File: src/rtl/dma_controller.sv
// DMA sequencer: moves CHUNK_WORDS-word device chunks into memory, one write per chunk.
// Optional macro DMA_CYCLE_STEAL_EN releases the bus for one cycle between chunks; default is burst mode.
module dma_controller #(
    parameter int WORD_SIZE   = 16,
    parameter int CHUNK_WORDS = 4,
    parameter int NUM_CHUNKS  = 3
) (
    input  logic                 clk,
    input  logic                 reset,
    input  logic                 dev_interrupt,
    input  logic                 cmd_valid,
    input  logic [WORD_SIZE-1:0] cmd_addr,
    input  logic [WORD_SIZE-1:0] cmd_length,
    input  logic                 bus_grant,
    input  logic                 mem_ready,
    output logic                 bus_request,
    output logic [1:0]           dev_offset,
    output logic [WORD_SIZE-1:0] mem_addr,
    output logic                 mem_write,
    output logic                 dma_begin,
    output logic                 dma_end,
    output logic                 busy,
    output logic [2:0]           state_dbg
);

    typedef enum logic [2:0] {
        IDLE     = 3'd0,
        WAIT_CMD = 3'd1,
        REQ      = 3'd2,
        SETUP    = 3'd3,
        WRITE    = 3'd4,
        DONE     = 3'd5,
        RELEASE  = 3'd6
    } state_t;

    state_t               state, state_next;
    logic [WORD_SIZE-1:0] base;
    logic [WORD_SIZE-1:0] len_chunks;
    logic [1:0]           chunk, nchunks, nchunks_cmd;
    logic                 int_prev, pend, begin_q;
    logic                 int_rise, start, last_chunk, accept;

    assign int_rise   = dev_interrupt && !int_prev;
    assign start      = int_rise || pend;
    assign last_chunk = (chunk == nchunks - 2'd1);
    assign accept     = (state == WRITE) && bus_grant && mem_ready;

    // Chunk count is the rounded-up word count, clamped to the device storage depth.
    always_comb begin
        len_chunks = cmd_length / WORD_SIZE'(CHUNK_WORDS);
        if ((cmd_length % WORD_SIZE'(CHUNK_WORDS)) != '0)
            len_chunks = len_chunks + WORD_SIZE'(1);
        nchunks_cmd = (len_chunks >= WORD_SIZE'(NUM_CHUNKS)) ? 2'(NUM_CHUNKS) : len_chunks[1:0];
    end

    always_ff @(posedge clk) begin
        if (reset) begin
            state    <= IDLE;
            base     <= '0;
            chunk    <= '0;
            nchunks  <= '0;
            int_prev <= 1'b0;
            pend     <= 1'b0;
            begin_q  <= 1'b0;
        end else begin
            state    <= state_next;
            int_prev <= dev_interrupt;
            begin_q  <= (state == IDLE) && start;
            if ((state == IDLE) && start)
                pend <= 1'b0;
            else if ((state != IDLE) && int_rise)
                pend <= 1'b1;
            if ((state == WAIT_CMD) && cmd_valid) begin
                base    <= cmd_addr;
                nchunks <= nchunks_cmd;
            end
            if (accept)
                chunk <= chunk + 2'd1;
            else if (state == DONE)
                chunk <= '0;
        end
    end

    // A dropped grant simply freezes SETUP/WRITE; the same chunk resumes on regrant.
    always_comb begin
        state_next = state;
        case (state)
            IDLE:     if (start) state_next = WAIT_CMD;
            WAIT_CMD: if (cmd_valid) state_next = (nchunks_cmd == 2'd0) ? DONE : REQ;
            REQ:      if (bus_grant) state_next = SETUP;
            SETUP:    if (bus_grant) state_next = WRITE;
            WRITE: begin
                if (accept) begin
                    if (last_chunk)
                        state_next = DONE;
                    else begin
`ifdef DMA_CYCLE_STEAL_EN
                        state_next = RELEASE;
`else
                        state_next = SETUP;
`endif
                    end
                end
            end
            DONE:     state_next = IDLE;
            RELEASE:  state_next = REQ;
            default:  state_next = IDLE;
        endcase
    end

    always_comb begin
        bus_request = (state == REQ) || (state == SETUP) || (state == WRITE);
        dev_offset  = 2'b11;
        mem_addr    = '0;
        if ((state == SETUP) || (state == WRITE)) begin
            dev_offset = chunk;
            mem_addr   = base + WORD_SIZE'(chunk) * WORD_SIZE'(CHUNK_WORDS);
        end
        mem_write = (state == WRITE) && bus_grant;
        dma_begin = begin_q;
        dma_end   = (state == DONE);
        busy      = (state != IDLE);
        state_dbg = state;
    end

endmodule

File: config.mk
export PLATFORM = ihp-sg13g2
export DESIGN_NAME = dma_controller
export DESIGN_NICKNAME = d
export VERILOG_FILES = /design/src/rtl/dma_controller.sv
export SDC_FILE = /design/constraint.sdc
export NUM_CORES = 1
export LEC_CHECK = 0
export ABC_AREA = 1
export ABC_CLOCK_PERIOD_IN_PS = 3200
export BUFFER_PORTS_ARGS = -buffer_cell sg13g2_buf_4
export CAP_MARGIN = 20
export CELL_PAD_IN_SITES_DETAIL_PLACEMENT = 1
export CELL_PAD_IN_SITES_GLOBAL_PLACEMENT = 2
export CORE_MARGIN = 20
export CORE_UTILIZATION = 31
export DETAILED_ROUTE_END_ITERATION = 8
export PLACE_DENSITY_LB_ADDON = 0.1
export SLEW_MARGIN = 40
export SYNTH_ARGS = -nofsm -noshare
export SYNTH_HDL_FRONTEND = slang
export SYNTH_SLANG_ARGS = --single-unit
File: constraint.sdc
create_clock -name clk -period 3.2 [get_ports clk]
set_input_delay 0.64 -clock clk [delete_from_list [all_inputs] [get_ports clk]]
set_output_delay 0.64 -clock clk [all_outputs]
set_load 0.005 [all_outputs]
Word-level counts from Yosys, hierarchy flattened
Index checks and enable logic that the tools add are counted.

$add $sub $neg: 4. Multipliers: 0. Divide/modulo/power cells: 0. $lt $le $gt $ge: 1. Eq/ne operators: 12. Shift-type cells: 0. Muxes and demuxes: 14. Bitwise gates (word level): 0. Reductions and logical operators: 18.

Operator list (number): 3-bit 2-to-1 mux (7); 3-bit one-hot mux with 6 select lines (1); 16-bit by 4-bit adder with 16-bit output (1); 16-bit by 2-bit greater-or-equal comparator with 1-bit output, second input constant (1); 16-bit 2-to-1 mux (1); 16-bit nonzero test (1); 14-bit by 1-bit adder with 15-bit output, second input constant (1); 15-bit 2-to-1 mux (1); 2-bit inequality test, second input constant (5); 3-bit equality test, second input constant (3); 2-bit 2-to-1 mux (4); 3-bit by 2-bit equality test with 1-bit output, second input constant (2); 1-bit logical AND (6); 5-bit AND reduction (1); 1-bit logical OR (4); 3-bit by 1-bit equality test with 1-bit output, second input constant (1); 3-bit logical NOT (1); 3-bit nonzero test (1); 2-bit by 1-bit adder with 2-bit output, second input constant (1); 2-bit equality test (1); 2-bit logical NOT (1); 2-bit nonzero test (1); 2-bit OR reduction (1); 2-bit by 1-bit subtractor with 2-bit output, second input constant (1); 1-bit logical NOT (1).

Bits in registers: 26. Latch bits: 0. RAM bits: 0. Memory bits (read-only): 0. Output and inout port bits: 26. Word-level logic and storage cells: 56. Memories: 0.

Logic depth before layout (Yosys ltp)
Gate-level depths: netlist of run 1.

Word-level depth: 8. Mapped depth: 10. Mapped depth without buffers: 10.

Worst setup path before layout of run 1
Ideal clock, no wire load.

Kind: register to output. From: register chunk[0]. To: output port mem_addr[15]. Arrival time: 1231 ps. Data required time: 2560 ps. Slack: 1329 ps. Stages on the path, launching flop included: 10. Cells stage by stage: dfrbpq_1 -> nand2_2 -> o21ai_1 -> nand4_1 -> nor3_2 -> nand4_1 -> nor3_2 -> nand2_2 -> nand2_2 -> nor2b_2.

Word-level cells in the longest chain between the ends: 2.

RTL lines: from (decl) (line 39) `logic [1:0] chunk, nchunks, nchunks_cmd;`; from (signal assigned) (line 78) `chunk <= chunk + 2'd1;`; 16-bit by 4-bit adder with 16-bit output (line 117) `mem_addr = base + WORD_SIZE'(chunk) * WORD_SIZE'(CHUNK_WORDS);`; 16-bit 2-to-1 mux (line 115) `if ((state == SETUP) || (state == WRITE)) begin`; to (decl) (line 18) `output logic [WORD_SIZE-1:0] mem_addr,`.

Every way passes these cells.

Final worst setup path of run 1
Ends and elaborated chain as after synthesis.

==> results by group, run 1 <==
Status
  – Outcome: finished clean

Min path
  – Hold Crit Class: flip-flop to flip-flop
  – Worst Hold Depth: 2

Timing
  – Worst-Margin Slew: 395 ps
  – Hold Vio Cnt, Final: 0
  – FMAX: 416 MHz
  – RSZ-0062 raised after global routing: false
  – Max-slew headroom: 84.2%
  – Max Slew Vio Count: 0
  – Final min period: 2410 ps
  – Setup TNS: 0 ps
  – Crit share post-route: 75.2%
  – Max-fanout violation count: 0
  – Max Clock Skew: 4.98 ps
  – Final setup vio count: 0
  – Post-layout worst setup margin: 794 ps

Floorplan
  – Core area: 8580 um^2
  – Starting density of the core: 32.7%
  – Tap Cells: 0
  – Die height: 135 um
  – Die area: 18300 um^2
  – Row cnt: 24
  – Die W: 135 um
  – Io pins: 64

Global route
  – Vias in the first global route: 1738
  – First-pass GRT wire length: 10.6 mm
  – Initial antenna violation count: 0
  – Largest net degree at the start of global routing: 9
  – Total track usage: 5.38%
  – GRT overflow: 0

Power
  – PwrDens: 270 nW/um^2
  – Peak VDD IR: 0.00171 V
  – P_leak: 280 nW

Critical path
  – Crit path kind: flip-flop to output pin
  – Cell mode on critical path: nand2_2
  – CP max-delay cell: dfrbpq_1
  – Critical path capture point type: output pin
  – Startpoint type of the worst setup path: flip-flop
  – Worst EP required: 2560 ps
  – R2R cell count: 10
  – Crit Path Max Fanout: 5
  – Max stage delay on crit path: 240 ps
  – Arrival time worst endpoint: 1770 ps
  – Sequence of cells on the critical path: nand2_2 > o21ai_1 > nand4_1 > nor3_2 > nand4_1 > nor3_2 > nand2_2 > nand2_2 > nor2b_2 > buf_4

Placement
  – Post-DP HPWL: 5.71 mm
  – Gpl congestion: 0.559
  – Pre-CTS setup slack: 1000 ps
  – Port Buffers: 63
  – Inst Count DP: 306

Synth
  – Synth top area cells: dfrbpq_1, nor2_1, o21ai_1, inv_1, a21oi_1
  – Cells after synthesis: 216
  – Post-synthesis compound-gate area fraction: 16.2%
  – Multiplexer share of the synthesized area: 0%
  – Synth Flop Type: dfrbpq_1
  – Syn Area/Cell: 13.0 um^2
  – Dominant cell type by area after synthesis: dfrbpq_1
  – Cell variety after synth: 21
  – Count leader, synth: inv_1
  – Post-synth top area share: 45.4%
  – Largest family of logic cells by synthesized area: simple AND/OR/NAND/NOR gates
  – XOR/XNOR share of the synthesized area: 0.518%
  – Area share of and/or/nand/nor cells after synthesis: 28.7%
  – Yosys Warn Count: 1
  – Synth top cells by count: inv_1, nor2_1, dfrbpq_1, o21ai_1, a21oi_1
  – Seq cells post-synth: 26
  – Sequential element share of the synthesized area: 45.4%
  – Mapped cell area: 2800 um^2

Clock network
  – Hold_buf cts: 0
  – Clock latency on the worst-skew pair: 200 ps
  – H-Tree Depth: 2
  – CTS buffer count: 5
  – Setup bufs post-CTS: 0
  – CTS root buffer: buf_4
  – Maximum buffer depth of the clock tree: 2
  – Cts repair resizes: 0
  – CTS Sinks: 26
  – CTS tree: done
  – Worst-path clk slew: 50 ps

Job
  – Max-Cap Viols: 0

Drt
  – Initial DRC Count: 69
  – Drt drc: 0
  – WL final: 6.80 mm
  – Total number of vias: 1533
  – Metal4 wire length: 22 um
  – Drt pass-1 iters: 4
  – Vias per inst: 4.90
  – Top sig layer: Metal4
  – DR WL/cell: 21.7 um
  – Antenna viol nets, final: 0
  – Metal3 WL: 3.24 mm
  – Metal2 wire length: 3.54 mm

Final layout
  – Ant diodes: 0
  – Final core occ: 46.6%
  – Non-Filler Instances: 313
  – Nets: 351
  – Area growth, synth to finish: 42.6%
  – Share of cells above drive strength 1: 24.3%
critical path: cells and delay by family (launching register included):
kind,cells,cell delay (ps)
flip-flops,1,240
buffers and inverters,1,90
AND/OR/NAND/NOR,8,1080
AO/OA/AOI/OAI,1,150
placed cells by master (no fill, tap or decap):
master    synthesis  routed
nor2_1           34      34
and2_1            1       1
nor3_2            2       2
nor3_1           19      19
o21ai_1          26      26
nand4_1           2       2
a22oi_1           1       1
nor2_2            2       2
nand2b_1          1       1
buf_4             0      68
buf_1             5       7
xnor2_1           1       1
tiehi             1      26
a21oi_1          23      23
nand3_1           4       4
nor2b_2           1       1
nand2_1          15      15
nor2b_1           5       5
nor4_1            5       5
dfrbpq_1         26      26
inv_1            39      41
nand2_2           3       3
final timing paths:
path,start,to,slack [ps]
setup / recovery,chunk[0],mem_addr[15],790
hold / removal,base[0],base[0],300
setup reg to reg,state_dbg[1],state_dbg[2],1760
hold reg to reg,base[0],base[0],300
per-stage QoR:
stage | instance area (um^2) | hold WS, ps | total power, W
finish | 4000 | 297 | 0.00108
CTS | 4000 | 304 | 0.00110
global route | 4000 | 317 | 0.00115
floorplan | 2980 | 269 | 0.000778
global placement | 3910 | 284 | 0.000960
detailed placement | 3910 | 289 | 0.000961
state kept, by name (all words and copies together), names as in the netlist:
name / cells
base: 16
chunk: 2
dma_begin: 1
int_prev: 1
nchunks: 2
pend: 1
state_dbg: 3
cell type report:
type | instances | area, um^2
Sequential cell | 26 | 1270
Multi-Input combinational cell | 145 | 1270
Fill cell | 647 | 4580
Tie cell | 26 | 189
Clock inverter | 2 | 10.9
Clock buffer | 5 | 72.6
Timing Repair Buffer | 70 | 965
Inverter | 39 | 212
kinds of logic after synthesis:
family / count (synthesis)
DFF: 26
other: 1
buffers and inverters: 44
and+or+nand+nor: 94
AOI/OAI and AO/OA: 50
xor gates and xnor gates: 1
power by group:
group	internal [W]	switching, W	total (W)
combinational	0.000166	0.000192	0.000358
sequential	0.000546	0.0000404	0.000586
clock	0.0000598	0.0000744	0.000134
total	0.000772	0.000307	0.00108
layer usage:
metal	track usage (%)	up-vias
Metal1	-	893
Metal4	0	0
Metal3	9.37	2
Metal5	0	-
Metal2	12.5	638
No activity file was read; power rests on OpenSTA's default activity.
==> run 2: changes to the inputs <==
ABC_CLOCK_PERIOD_IN_PS = 2200   (was 3200)
CORE_UTILIZATION = 26   (was 31)
clock period = 2.2 ns   (was 3.2 ns; I/O delays follow)
==> results by group, run 2 (same netlist as run 1, synthesis figures left out) <==
Global route
  – First-pass GRT wire length: 11.1 mm
  – Initial antenna violation count: 0
  – GRT overflow: 0
  – Total track usage: 4.93%
  – Vias in the first global route: 1767
  – Largest net degree at the start of global routing: 9

Floorplan
  – Core area: 10100 um^2
  – Die W: 144 um
  – Row cnt: 26
  – Tap Cells: 0
  – Die height: 144 um
  – Die area: 20700 um^2
  – Io pins: 64
  – Starting density of the core: 27.6%

Final layout
  – Largest Register: base
  – Share of cells above drive strength 1: 25.2%
  – Ant diodes: 0
  – Max FFs per register: 16
  – Commonest cells after routing, fill and taps aside: buf_4, inv_1, nor2_1
  – Most common cell after layout, fill and taps aside: buf_4
  – Nets: 367
  – Area growth, synth to finish: 47.5%

Timing
  – RSZ-0062 raised after global routing: true
  – Crit share post-route: 95.9%
  – Final min period: 2110 ps
  – Max-fanout violation count: 0
  – Hold Vio Cnt, Final: 0
  – Post-layout worst setup margin: 91.3 ps
  – Max-slew headroom: 88.5%
  – Max Clock Skew: 5.34 ps
  – Worst-Margin Slew: 288 ps
  – Setup TNS: 0 ps
  – Final setup vio count: 0
  – Max Slew Vio Count: 0
  – FMAX: 474 MHz

Clock network
  – Worst-path clk slew: 50 ps
  – CTS buffer count: 5
  – Hold_buf cts: 0
  – CTS Sinks: 26
  – CTS root buffer: buf_4
  – CTS tree: done
  – Maximum buffer depth of the clock tree: 2
  – H-Tree Depth: 2
  – Clock latency on the worst-skew pair: 200 ps

Power
  – Peak VDD IR: 0.00273 V
  – Net Sw Power: 0.000461 W
  – Int Power: 0.00113 W
  – P_leak: 364 nW
  – Sequential power share: 53.5%
  – Combinational share of power: 34.0%
  – PwrDens: 386 nW/um^2
  – Clock network power share: 12.5%
  – Switch share: 28.9%

Critical path
  – Arrival time worst endpoint: 1670 ps
  – CP max-delay cell: dfrbpq_2
  – Worst EP required: 1760 ps
  – Cell mode on critical path: nand2_2
  – Startpoint type of the worst setup path: flip-flop
  – Crit Path Max Fanout: 4
  – Max stage delay on crit path: 200 ps
  – Critical path capture point type: output pin
  – Crit path kind: flip-flop to output pin
  – Sequence of cells on the critical path: nand2_2 > o21ai_1 > nand4_1 > buf_2 > nor3_2 > nand4_1 > buf_2 > nor3_2 > nand2_2 > nand2_2 > nor2b_2 > buf_8

Drt
  – Total number of vias: 1644
  – WL final: 7.37 mm
  – Initial DRC Count: 72
  – Drt drc: 0
  – Metal3 WL: 3.38 mm
  – Metal4 wire length: 50 um
  – Metal2 wire length: 3.94 mm
  – Antenna viol nets, final: 0
  – Drt pass-1 iters: 4
  – Vias per inst: 5.00
  – Top sig layer: Metal4
  – DR WL/cell: 22.4 um

Status
  – Outcome: finished clean

Placement
  – Pre-CTS setup slack: 167 ps
  – Port Buffers: 63
  – Post-DP HPWL: 6.02 mm
  – Gpl congestion: 0.547

Min path
  – Hold Crit Class: flip-flop to flip-flop

Job
  – Max-Cap Viols: 0
-- run 2: cell count changes in the layout (fill, tap and decap cells not counted), sizes merged --
cell	change
buf	+16
-- run 2: final cells by class --
type	instances	area, um^2
Fill cell	782	6010
Clock buffer	5	72.6
Inverter	39	212
Tie cell	26	189
Timing Repair Buffer	86	1100
Multi-Input combinational cell	145	1270
Sequential cell	26	1280
Clock inverter	2	10.9
-- run 2: worst paths after layout --
kind                startpoint           end  slack [ps]  depth (start not counted)
setup / recovery       base[2]  mem_addr[15]          90                         12
hold / removal         base[1]       base[1]         300                          2
setup reg to reg  state_dbg[1]  state_dbg[2]         760                         10
hold reg to reg        base[1]       base[1]         300                          2
-- run 2: timing repair --
item,4_1_cts,5_1_grt
resized for setup,0,5
endpoints found under the setup margin,2,4
pin swaps,1,6
hold endpoints to repair,0,0
setup buffers,2,13
-- run 2: critical path: cells and delay by family, from the launching register on --
kind | cells | cell delay, ps
AND/OR/NAND/NOR | 8 | 820
buffers and inverters | 3 | 310
flip-flops | 1 | 200
AO/OA/AOI/OAI | 1 | 130
-- run 2: stage by stage --
| stage | hold slack (ps) | instances | instance area [um^2] | util [%] | power (W) |
|---|---|---|---|---|---|
| 3_5_place_dp | 282 | 307 | 3920 | 38.7 | 0.00141 |
| 2_1_floorplan | 269 | 241 | 2980 | - | 0.00113 |
| 3_3_place_gp | 283 | 307 | 3920 | 38.7 | 0.00141 |
| 6_report | 297 | 329 | 4140 | 40.8 | 0.00159 |
| 5_1_grt | 317 | 329 | 4140 | 40.8 | 0.00172 |
| 4_1_cts | 298 | 316 | 4020 | 39.7 | 0.00162 |
-- run 2: power groups by stage --
stage	clock, W	combinational [W]	sequential, W
6_report	0.000200	0.000542	0.000853
5_1_grt	0.000227	0.000624	0.000866
3_3_place_gp	0	0.000547	0.000864
2_1_floorplan	0	0.000283	0.000848
3_5_place_dp	0	0.000548	0.000865
4_1_cts	0.000211	0.000551	0.000854
-- run 2: per-layer routing --
layer   GRT usage, %  vias up
Metal2          11.8      710
Metal5             0        -
Metal3          8.30       13
Metal4             0        0
Metal1             -      921
